<file path="config.mk">
export PLATFORM = ihp-sg13g2
export DESIGN_NAME = id_stage_pipe_flat
export DESIGN_NICKNAME = d
export VERILOG_FILES = /design/src/rtl/id_stage_pipe_if.sv /design/src/rtl/id_stage_pipe.sv /design/src/flat_wrapper.sv
export SDC_FILE = /design/constraint.sdc
export NUM_CORES = 2
export LEC_CHECK = 0
export BUFFER_PORTS_ARGS = -buffer_cell sg13g2_buf_4
export CORE_ASPECT_RATIO = 1.2
export CORE_MARGIN = 22
export CORE_UTILIZATION = 35
export DETAILED_ROUTE_END_ITERATION = 8
export PLACE_DENSITY_LB_ADDON = 0.1
export SYNTH_ARGS = -nofsm -noshare
export SYNTH_HDL_FRONTEND = slang
export SYNTH_SLANG_ARGS = --single-unit
</file>
<file path="constraint.sdc">
create_clock -name clk_i -period 1.2 [get_ports clk_i]
set_clock_uncertainty 0.1 [all_clocks]
set_input_delay 0.06 -clock clk_i [delete_from_list [all_inputs] [get_ports clk_i]]
set_output_delay 0.06 -clock clk_i [all_outputs]
set_load 0.01 [all_outputs]
</file>
<file path="src/rtl/id_stage_pipe_if.sv">
// Signal bundle between fetch/write-back and the id_stage_pipe decode stage.
// master = fetch/write-back side, slave = the decode stage itself.
interface id_stage_pipe_if #(
  parameter int DATA_W = 32,
  parameter int REG_AW = 5
);
  logic              if_valid;
  logic [31:0]       instruction;
  logic              flush;
  logic              reg_write_in;
  logic [REG_AW-1:0] write_reg;
  logic [DATA_W-1:0] write_data;
  logic              stall;
  logic              ex_valid;
  logic              ex_reg_write;
  logic              ex_mem_to_reg;
  logic              ex_branch;
  logic              ex_mem_write;
  logic              ex_mem_read;
  logic              ex_alu_src;
  logic              ex_reg_dst;
  logic [1:0]        ex_alu_op;
  logic [DATA_W-1:0] ex_imm;
  logic [DATA_W-1:0] ex_rs_data;
  logic [DATA_W-1:0] ex_rt_data;
  logic [REG_AW-1:0] ex_rs;
  logic [REG_AW-1:0] ex_rt;
  logic [REG_AW-1:0] ex_rd;
  logic              ex_illegal;

  modport master (
    output if_valid, instruction, flush, reg_write_in, write_reg, write_data,
    input  stall, ex_valid, ex_reg_write, ex_mem_to_reg, ex_branch, ex_mem_write,
           ex_mem_read, ex_alu_src, ex_reg_dst, ex_alu_op, ex_imm, ex_rs_data,
           ex_rt_data, ex_rs, ex_rt, ex_rd, ex_illegal
  );

  modport slave (
    input  if_valid, instruction, flush, reg_write_in, write_reg, write_data,
    output stall, ex_valid, ex_reg_write, ex_mem_to_reg, ex_branch, ex_mem_write,
           ex_mem_read, ex_alu_src, ex_reg_dst, ex_alu_op, ex_imm, ex_rs_data,
           ex_rt_data, ex_rs, ex_rt, ex_rd, ex_illegal
  );
endinterface

</file>
<file path="src/rtl/id_stage_pipe.sv">
// MIPS-subset decode stage: decode, register file, load-use stall, flush, ID/EX register.
// Optional write-back-to-decode bypass enabled by defining ID_STAGE_BYPASS_EN.
module id_stage_pipe #(
  parameter int DATA_W = 32,
  parameter int NREG   = 32,
  parameter int REG_AW = 5
) (
  input  logic           clk_i,
  input  logic           rst_n_i,
  id_stage_pipe_if.slave pipe
);
  localparam logic [5:0] OP_RTYPE = 6'h00;
  localparam logic [5:0] OP_LW    = 6'h23;
  localparam logic [5:0] OP_SW    = 6'h2B;
  localparam logic [5:0] OP_BEQ   = 6'h04;
  localparam logic [5:0] OP_ADDI  = 6'h08;

  logic [5:0]        opcode;
  logic [REG_AW-1:0] rs, rt, rd;
  logic [DATA_W-1:0] imm, rs_data, rt_data;
  // ctrl packing: {reg_write, mem_to_reg, branch, mem_write, mem_read, alu_src, alu_op[1:0], reg_dst}
  logic [8:0]        ctrl;
  logic              illegal, uses_rt, hazard, load_en;

  logic [DATA_W-1:0] regs_q [NREG];

  logic              ex_valid_q, ex_valid_d;
  logic [8:0]        ex_ctrl_q, ex_ctrl_d;
  logic              ex_illegal_q, ex_illegal_d;
  logic [DATA_W-1:0] ex_imm_q, ex_rs_data_q, ex_rt_data_q;
  logic [REG_AW-1:0] ex_rs_q, ex_rt_q, ex_rd_q;

  assign opcode = pipe.instruction[31:26];
  assign rs     = REG_AW'(pipe.instruction[25:21]);
  assign rt     = REG_AW'(pipe.instruction[20:16]);
  assign rd     = REG_AW'(pipe.instruction[15:11]);

  if (DATA_W > 16) begin : g_sext
    assign imm = {{(DATA_W-16){pipe.instruction[15]}}, pipe.instruction[15:0]};
  end else begin : g_nosext
    assign imm = pipe.instruction[15:0];
  end

  always_comb begin
    ctrl    = '0;
    illegal = 1'b0;
    uses_rt = 1'b0;
    case (opcode)
      OP_RTYPE: begin ctrl = 9'b1_0_0_0_0_0_10_1; uses_rt = 1'b1; end
      OP_LW:          ctrl = 9'b1_1_0_0_1_1_00_0;
      OP_SW:    begin ctrl = 9'b0_0_0_1_0_1_00_0; uses_rt = 1'b1; end
      OP_BEQ:   begin ctrl = 9'b0_0_1_0_0_0_01_0; uses_rt = 1'b1; end
      OP_ADDI:        ctrl = 9'b1_0_0_0_0_1_00_0;
      default:        illegal = 1'b1;
    endcase
  end

  // Entry 0 is never written, so it stays at its reset value of zero.
  for (genvar gi = 0; gi < NREG; gi++) begin : g_reg
    always_ff @(posedge clk_i or negedge rst_n_i) begin
      if (!rst_n_i) begin
        regs_q[gi] <= '0;
      end else if (pipe.reg_write_in && pipe.write_reg != '0 &&
                   pipe.write_reg == REG_AW'(gi)) begin
        regs_q[gi] <= pipe.write_data;
      end
    end
  end

  always_comb begin
    rs_data = (rs == '0) ? '0 : regs_q[rs];
    rt_data = (rt == '0) ? '0 : regs_q[rt];
`ifdef ID_STAGE_BYPASS_EN
    if (pipe.reg_write_in && pipe.write_reg != '0) begin
      if (pipe.write_reg == rs) rs_data = pipe.write_data;
      if (pipe.write_reg == rt) rt_data = pipe.write_data;
    end
`endif
  end

  // Load-use: the load in ID/EX targets a register this instruction actually reads.
  assign hazard = ex_valid_q & ex_ctrl_q[4] & pipe.if_valid & ~pipe.flush &
                  (ex_rt_q != '0) &
                  ((ex_rt_q == rs) | ((ex_rt_q == rt) & uses_rt));
  assign load_en = pipe.if_valid & ~pipe.flush & ~hazard;

  assign ex_valid_d   = load_en;
  assign ex_ctrl_d    = load_en ? ctrl : '0;
  assign ex_illegal_d = load_en & illegal;

  always_ff @(posedge clk_i or negedge rst_n_i) begin
    if (!rst_n_i) begin
      ex_valid_q   <= 1'b0;
      ex_ctrl_q    <= '0;
      ex_illegal_q <= 1'b0;
      ex_imm_q     <= '0;
      ex_rs_data_q <= '0;
      ex_rt_data_q <= '0;
      ex_rs_q      <= '0;
      ex_rt_q      <= '0;
      ex_rd_q      <= '0;
    end else begin
      ex_valid_q   <= ex_valid_d;
      ex_ctrl_q    <= ex_ctrl_d;
      ex_illegal_q <= ex_illegal_d;
      ex_imm_q     <= imm;
      ex_rs_data_q <= rs_data;
      ex_rt_data_q <= rt_data;
      ex_rs_q      <= rs;
      ex_rt_q      <= rt;
      ex_rd_q      <= rd;
    end
  end

  assign pipe.stall         = hazard;
  assign pipe.ex_valid      = ex_valid_q;
  assign pipe.ex_reg_write  = ex_ctrl_q[8];
  assign pipe.ex_mem_to_reg = ex_ctrl_q[7];
  assign pipe.ex_branch     = ex_ctrl_q[6];
  assign pipe.ex_mem_write  = ex_ctrl_q[5];
  assign pipe.ex_mem_read   = ex_ctrl_q[4];
  assign pipe.ex_alu_src    = ex_ctrl_q[3];
  assign pipe.ex_alu_op     = ex_ctrl_q[2:1];
  assign pipe.ex_reg_dst    = ex_ctrl_q[0];
  assign pipe.ex_illegal    = ex_illegal_q;
  assign pipe.ex_imm        = ex_imm_q;
  assign pipe.ex_rs_data    = ex_rs_data_q;
  assign pipe.ex_rt_data    = ex_rt_data_q;
  assign pipe.ex_rs         = ex_rs_q;
  assign pipe.ex_rt         = ex_rt_q;
  assign pipe.ex_rd         = ex_rd_q;
endmodule
</file>
<file path="src/flat_wrapper.sv">
// flat-port wrapper written by rule: the top's interface ports become plain ports
module id_stage_pipe_flat 
#(
  parameter int DATA_W = 32,
  parameter int NREG   = 32,
  parameter int REG_AW = 5
)
  (clk_i, rst_n_i, pipe_if_valid, pipe_instruction, pipe_flush, pipe_reg_write_in, pipe_write_reg, pipe_write_data, pipe_stall, pipe_ex_valid, pipe_ex_reg_write, pipe_ex_mem_to_reg, pipe_ex_branch, pipe_ex_mem_write, pipe_ex_mem_read, pipe_ex_alu_src, pipe_ex_reg_dst, pipe_ex_alu_op, pipe_ex_imm, pipe_ex_rs_data, pipe_ex_rt_data, pipe_ex_rs, pipe_ex_rt, pipe_ex_rd, pipe_ex_illegal);
  id_stage_pipe_if #(.DATA_W(DATA_W), .REG_AW(REG_AW)) pipe_i ();
  input  logic clk_i;
  input  logic rst_n_i;
  input wire logic [$bits(pipe_i.if_valid)-1:0] pipe_if_valid;
  input wire logic [$bits(pipe_i.instruction)-1:0] pipe_instruction;
  input wire logic [$bits(pipe_i.flush)-1:0] pipe_flush;
  input wire logic [$bits(pipe_i.reg_write_in)-1:0] pipe_reg_write_in;
  input wire logic [$bits(pipe_i.write_reg)-1:0] pipe_write_reg;
  input wire logic [$bits(pipe_i.write_data)-1:0] pipe_write_data;
  output wire logic [$bits(pipe_i.stall)-1:0] pipe_stall;
  output wire logic [$bits(pipe_i.ex_valid)-1:0] pipe_ex_valid;
  output wire logic [$bits(pipe_i.ex_reg_write)-1:0] pipe_ex_reg_write;
  output wire logic [$bits(pipe_i.ex_mem_to_reg)-1:0] pipe_ex_mem_to_reg;
  output wire logic [$bits(pipe_i.ex_branch)-1:0] pipe_ex_branch;
  output wire logic [$bits(pipe_i.ex_mem_write)-1:0] pipe_ex_mem_write;
  output wire logic [$bits(pipe_i.ex_mem_read)-1:0] pipe_ex_mem_read;
  output wire logic [$bits(pipe_i.ex_alu_src)-1:0] pipe_ex_alu_src;
  output wire logic [$bits(pipe_i.ex_reg_dst)-1:0] pipe_ex_reg_dst;
  output wire logic [$bits(pipe_i.ex_alu_op)-1:0] pipe_ex_alu_op;
  output wire logic [$bits(pipe_i.ex_imm)-1:0] pipe_ex_imm;
  output wire logic [$bits(pipe_i.ex_rs_data)-1:0] pipe_ex_rs_data;
  output wire logic [$bits(pipe_i.ex_rt_data)-1:0] pipe_ex_rt_data;
  output wire logic [$bits(pipe_i.ex_rs)-1:0] pipe_ex_rs;
  output wire logic [$bits(pipe_i.ex_rt)-1:0] pipe_ex_rt;
  output wire logic [$bits(pipe_i.ex_rd)-1:0] pipe_ex_rd;
  output wire logic [$bits(pipe_i.ex_illegal)-1:0] pipe_ex_illegal;
  assign pipe_i.if_valid = pipe_if_valid;
  assign pipe_i.instruction = pipe_instruction;
  assign pipe_i.flush = pipe_flush;
  assign pipe_i.reg_write_in = pipe_reg_write_in;
  assign pipe_i.write_reg = pipe_write_reg;
  assign pipe_i.write_data = pipe_write_data;
  assign pipe_stall = pipe_i.stall;
  assign pipe_ex_valid = pipe_i.ex_valid;
  assign pipe_ex_reg_write = pipe_i.ex_reg_write;
  assign pipe_ex_mem_to_reg = pipe_i.ex_mem_to_reg;
  assign pipe_ex_branch = pipe_i.ex_branch;
  assign pipe_ex_mem_write = pipe_i.ex_mem_write;
  assign pipe_ex_mem_read = pipe_i.ex_mem_read;
  assign pipe_ex_alu_src = pipe_i.ex_alu_src;
  assign pipe_ex_reg_dst = pipe_i.ex_reg_dst;
  assign pipe_ex_alu_op = pipe_i.ex_alu_op;
  assign pipe_ex_imm = pipe_i.ex_imm;
  assign pipe_ex_rs_data = pipe_i.ex_rs_data;
  assign pipe_ex_rt_data = pipe_i.ex_rt_data;
  assign pipe_ex_rs = pipe_i.ex_rs;
  assign pipe_ex_rt = pipe_i.ex_rt;
  assign pipe_ex_rd = pipe_i.ex_rd;
  assign pipe_ex_illegal = pipe_i.ex_illegal;
  id_stage_pipe #(.DATA_W(DATA_W), .NREG(NREG), .REG_AW(REG_AW)) u_core (.clk_i(clk_i), .rst_n_i(rst_n_i), .pipe(pipe_i));
endmodule
</file>
* Yosys cells after proc, flatten, opt, wreduce, memory -nomap -nowiden
Cells that the tools add are included.
Storage, ports and cells: register bits after elaboration 1130, memories 0, memory bits (read-only) 0, input bits 74, latch bits 0, bits in writable memories 0
Cells by class: $add $sub $neg 0, reductions and logical operators 41, bitwise operators 14, muxes and demuxes 12, divide/modulo/power cells 0, equal/unequal tests 37, $lt $le $gt $ge 2, multipliers 0, shift-type cells 0
Operators by type and width (number):
- 32-bit binary-select mux with 5-bit select | 2
- 32-bit two-way mux | 6
- 5-bit equality test (second input constant) | 16
- 9-bit one-hot mux with 5 select lines | 1
- 5-bit by 4-bit equality test with 1-bit output (second input constant) | 8
- 1-bit logical AND | 33
- 5-bit by 3-bit equality test with 1-bit output (second input constant) | 4
- 5-bit logical NOT | 3
- 6-bit equality test (second input constant) | 2
- 6-bit greater-or-equal comparator (second input constant) | 2
- 5-bit NOT with 6-bit output | 2
- 5-bit by 2-bit equality test with 1-bit output (second input constant) | 2
- 5-bit equality test | 2
- 5-bit nonzero test | 2
- 1-bit bitwise AND | 9
- 9-bit two-way mux | 1
- 6-bit by 3-bit equality test with 1-bit output (second input constant) | 1
- 6-bit by 4-bit equality test with 1-bit output (second input constant) | 1
- 6-bit logical NOT | 1
- 5-bit by 1-bit equality test with 1-bit output (second input constant) | 1
- 5-bit OR reduction | 1
- 3-bit OR reduction | 1
- 1-bit two-way mux | 2
- 1-bit NOT | 2
- 1-bit bitwise OR | 1

* Logic depth before layout (Yosys ltp)
word-level depth 9, gate-level depth with buffers 9, mapped depth without buffers 5

* Worst setup path after synthesis
OpenSTA, ideal clock, no wires.
path kind register to register, from register u_core.ex_rt_q[0], in the netlist u_core.pipe.ex_rt[0], to register u_core.ex_ctrl_q[2], period minus slack after synthesis 1.189 ns, setup time 0.122 ns, path slack 0.011 ns, arrival time 0.967 ns, path buffers 1, cell stages (with the launch flop) 7, cell sequence dfrbpq_1 > xnor2_1 > nand4_1 > or4_1 > a221oi_1 > buf_8 > nor4_2
On the way: longest elaborated chain between the ends 7
RTL lines:
- start, declared | line id_stage_pipe.sv:31 | logic [REG_AW-1:0] ex_rs_q, ex_rt_q, ex_rd_q;
- start signal, assigned | line id_stage_pipe.sv:110 | ex_rt_q <= rt;
- 5-bit equality test | line id_stage_pipe.sv:84 | ((ex_rt_q == rs) | ((ex_rt_q == rt) & uses_rt));
- 1-bit bitwise AND | line id_stage_pipe.sv:84
- 1-bit bitwise OR | line id_stage_pipe.sv:84
- 1-bit bitwise AND * | line id_stage_pipe.sv:83 | (ex_rt_q != '0) &
- via pipe_stall | line flat_wrapper.sv:18 | output wire logic [$bits(pipe_i.stall)-1:0] pipe_stall;
- 1-bit NOT * | line id_stage_pipe.sv:85 | assign load_en = pipe.if_valid & ~pipe.flush & ~hazard;
- 1-bit bitwise AND * | line id_stage_pipe.sv:85
- 9-bit two-way mux * | line id_stage_pipe.sv:88 | assign ex_ctrl_d = load_en ? ctrl : '0;
- end signal, assigned | line id_stage_pipe.sv:104 | ex_ctrl_q <= ex_ctrl_d;
- end, declared | line id_stage_pipe.sv:28 | logic [8:0] ex_ctrl_q, ex_ctrl_d;
The timed path passes the listed nets; every way through them passes the cells marked *. A chain may end at the register's enable or synchronous reset.

* Final worst setup path
from input pipe_instruction[25], to output pipe_stall
On the way: longest elaborated chain between the ends 3
RTL lines:
- start, declared | line flat_wrapper.sv:13 | input wire logic [$bits(pipe_i.instruction)-1:0] pipe_instruction;
- 5-bit equality test | line id_stage_pipe.sv:84
- 1-bit bitwise OR | line id_stage_pipe.sv:84
- 1-bit bitwise AND | line id_stage_pipe.sv:83
- end, declared | line flat_wrapper.sv:18
No other way between the ends.

==> metrics.md <==
| Metric | Value |
|---|---|
| HPWL Detailed | `~230000 um` |
| Cell variety after synth | `38` |
| Least-Margin Pin Slew | `roughly 0.45 ns` |
| Synth area leader | `dfrbpq_1` |
| Critical Path Sink Type | `primary output` |
| Setup crit start kind | `input port` |
| Arrival time worst endpoint | `1.55 ns` |
| Combinational power share | `0.134` |
| Gr ovfl total | `0` |
| Largest cells by area after synthesis | `dfrbpq_1, mux2_1, mux4_1, buf_8, buf_4` |
| Synth top area share | `0.5041` |
| Max VDD drop | `26440 uV` |
| Failing checks | `fanout limit, setup timing` |
| R2r worst-path depth | `11` |
| Avg Cell Area, Syn | `about 26 um2` |
| Root Driver | `buf_16` |
| Clock buffer depth | `4` |
| Fill cell count | `~17000` |
| P_leak | `roughly 12000 nW` |
| DR WL Metal4 | `around 5000 um` |
| Largest net degree at the start of global routing | `17` |
| Clock transition at the registers of the reported paths | `0.03 ns` |
| Vias in the first global route | `approximately 42000` |
| Tap cells | `0` |
| Top-Level Pins | `197` |
| RR Endpoint | `u_core.ex_ctrl_q[3]` |
| Seq cells post-synth | `about 1100` |
| Nets | `5348` |
| Area Overhead vs Synth | `23.79%` |
| Register area share after synthesis | `0.5041` |
| Worst path max stage delay | `approximately 0.53 ns` |
| Crit Reg-Reg Startpoint | `u_core.pipe.ex_rt[0]` |
| Hold Path Sink | `u_core.pipe.ex_rs_data[12]` |
| Switching Share | `0.1875` |
| Worst Path Required | `approximately 1.0 ns` |
| WS Path Type | `in2out` |
| # rows | `about 160` |
| Max cap viols | `0` |
| Hold slack | `roughly 0.096 ns` |
| Gpl congestion | `~0.48` |
| Critical-path cell with the highest stage delay | `dlygate4sd3_1` |
| Buffers on Ports | `roughly 200` |
| Sequential power share | `0.547` |
| Routed vias | `between 30000 and 40000` |
| Post-layout util | `0.4345` |
| Most used cell, CP | `buf_8` |
| CP Max Fanout | `4` |
| Metal2 wire length | `around 150000 um` |
| Cells after synthesis | `a little over 4000` |
| Metal3 routed WL | `approximately 140000 um` |
| R2R Setup Slk | `-0.31 ns` |
| Worst-skew pair later-pin latency | `0.44 ns` |
| Die area | `around 350000 um2` |
| Status | `finished, violations left` |
| Fin. Hold Viols | `0` |
| DRC viols | `0` |
| CP Cell Sequence | `buf_4 > dlygate4sd3_1 > buf_16 > xor2_1 > nor3_1 > nand3_1 > a221oi_1 > buf_2 > buf_8 > buf_8` |
| Drt total wl | `a little under 300000 um` |
| Minimum clock period | `roughly 1.7 ns` |
| Final Worst Setup Slack | `-0.5150 ns` |
| Top Family by Delay on Critical Path | `buffers and inverters` |
| Setup TNS | `-23.34 ns` |
| First-pass GRT wire length | `between 400000 and 500000 um` |
| TritonCTS clock tree | `done` |
| Share of cells above drive strength 1 | `0.2177` |
| Initial Util | `0.3510` |
| Synthesized area | `roughly 110000 um2` |
| Starting DRT DRC Count | `1993` |
| Period utilization | `1.429` |
| Setup violators final | `486` |
| Initial antenna violation count | `3` |
| DR pass1 iterations | `5` |
| Achievable Freq | `just under 0.6 GHz` |
| Slew HR | `0.8201` |
| Power density over the cells | `roughly 860 nW/um2` |
| CTS sink cnt | `between 1000 and 1500` |
| P_int | `between 90 and 100 mW` |
| Hold crit path type | `in2reg` |
| Max Slew Vio Count | `0` |
| Synth warn | `1` |
| CP Launch Point | `pipe_instruction[25]` |
| Vias per std cell | `roughly 7.3` |
| Chip width | `roughly 550 um` |
| RSZ-0062 raised after global routing | `yes` |
| Core area | `slightly above 300000 um2` |
| Die Height | `between 600 and 700 um` |
| Post-DR wirelength/cell | `~56 um` |
| WHS Path Cells | `6` |
| CTS buffer count | `around 190` |
| Clock network power share | `0.319` |
| All-Layer GR Usage | `0.1067` |
| CP Buf/Inv Count | `6` |
| Net switching power | `approximately 21 mW` |
| Syn Nets | `around 4100` |
| Max-fanout violation count | `2` |
| Antenna viol nets, final | `0` |
| Min-delay src | `pipe_instruction[25]` |
| H-Tree Depth | `5` |
[tightest hold or removal path: cells and delay by family]
kind	cells	cell delay, ns
buffers and inverters	3	0.32
and+or+nand+nor	2	0.09
muxes	1	0.13
[logic make-up after synthesis]
family | count (synthesis) | share of synthesized area
buf+inv | 545 | 0.06981
simple gates | 413 | 0.03417
xor+xnor | 10 | 0.001370
flops | 1090 | 0.5041
mux | 1600 | 0.3508
compound gates | 397 | 0.03973
[per-stage QoR]
stage	worst slack, ns	std cells	total power [mW]	area, um2
2_1_floorplan	0.01110	4055	70.59	105900
3_3_place_gp	-0.4996	4934	76.74	119700
3_5_place_dp	-0.5557	4940	76.74	119700
4_1_cts	-0.6113	5261	112.9	130700
5_1_grt	-0.6826	5282	115.9	131100
6_report	-0.5150	5293	112.6	131100
[layout by cell type, fill, tap and decap left out, types with 4 or more instances in the layout]
cell and instances:
buf_2 208, buf_4 319, dfrbpq_1 1074, a221oi_1 68, a21oi_1 43, and2_1 14, dfrbpq_2 16, a22oi_1 128
nand2b_1 119, mux2_1 1193, nor3_1 16, nor2_1 55, buf_1 526, nor4_2 4, or2_1 11, dlygate4sd2_1 5
mux4_1 407, nor2b_2 5, antennanp 11, nand2_1 114, nand4_1 16, dlygate4sd3_1 117, buf_8 280, nor3_2 8
o21ai_1 156, nand3_1 13, nor2b_1 16, nor2_2 9, xnor2_1 6, inv_1 20, or3_1 4, buf_16 296
xor2_1 4
[layout make-up]
| cell class | count | area (um2) | area share |
|---|---|---|---|
| Clock buffer | 196 | 8891 | 0.06781 |
| Sequential cell | 1090 | 53430 | 0.4075 |
| Antenna cell | 11 | 59.88 | 0.0004566 |
| Timing Repair Buffer | 1555 | 23460 | 0.1789 |
| Inverter | 21 | 116.1 | 0.0008856 |
| Multi-Input combinational cell | 2420 | 45170 | 0.3445 |
[Yosys cell counts, drive strengths merged]
cell type / number
a21o: 1
a21oi: 44
a221oi: 68
a22oi: 128
and2: 14
and3: 2
buf: 524
dfrbpq: 1090
inv: 21
mux2: 1193
mux4: 407
nand2: 116
nand2b: 120
nand3: 13
nand3b: 1
nand4: 16
nor2: 64
nor2b: 21
nor3: 24
nor4: 6
o21ai: 156
or2: 11
or3: 4
or4: 1
xnor2: 6
xor2: 4
[flip-flops by register name, summed over array words and instances (netlist names)]
name,cells
u_core.regs_q,992
u_core.pipe.ex_rt,5
u_core.pipe.ex_rs,5
u_core.pipe.ex_rt_data,32
u_core.pipe.ex_valid,1
u_core.pipe.ex_imm,16
u_core.pipe.ex_rs_data,32
u_core.ex_ctrl_q,6
u_core.pipe.ex_illegal,1
[how the worst max path moves through the flow]
| stage | end | slack [ns] | depth (start not counted) |
|---|---|---|---|
| 2_1_floorplan | u_core.ex_ctrl_q[2] | 0.01 | 6 |
| 3_3_place_gp | u_core.pipe.ex_rt_data[15] | -0.50 | 9 |
| 3_5_place_dp | u_core.pipe.ex_rs_data[14] | -0.56 | 8 |
| 4_1_cts | pipe_stall | -0.61 | 7 |
| 5_1_grt | pipe_stall | -0.68 | 7 |
| 6_report | pipe_stall | -0.51 | 10 |
[repair_timing]
item                                    in CTS  in global routing
pin swaps                                    5                  4
endpoints found under the setup margin      25                362
setup buffers                               15                 12
endpoints found under the hold margin     1091                 27
hold buffers                               112                 14
gates resized for setup                     28                 33
gates cloned                                 0                  0
[power groups by stage]
stage	sequential (mW)	clock, mW	combinational (mW)
after floorplan	60.6	0	9.99
after global placement	62.0	0	14.7
after detailed placement	62.0	0	14.8
after CTS	61.7	36.1	15.1
after global routing	62.3	37.4	16.2
final	61.6	35.9	15.1
[routing by layer]
layer,up-vias,GRT usage,share of wire
Metal1,19030,-,-
Metal2,19100,0.2516,0.52
Metal3,556,0.1797,0.47
Metal4,2,0.001857,0.017
Metal5,-,0.00003823,0.000044
Note: power is estimated with default switching activity, not from simulation.
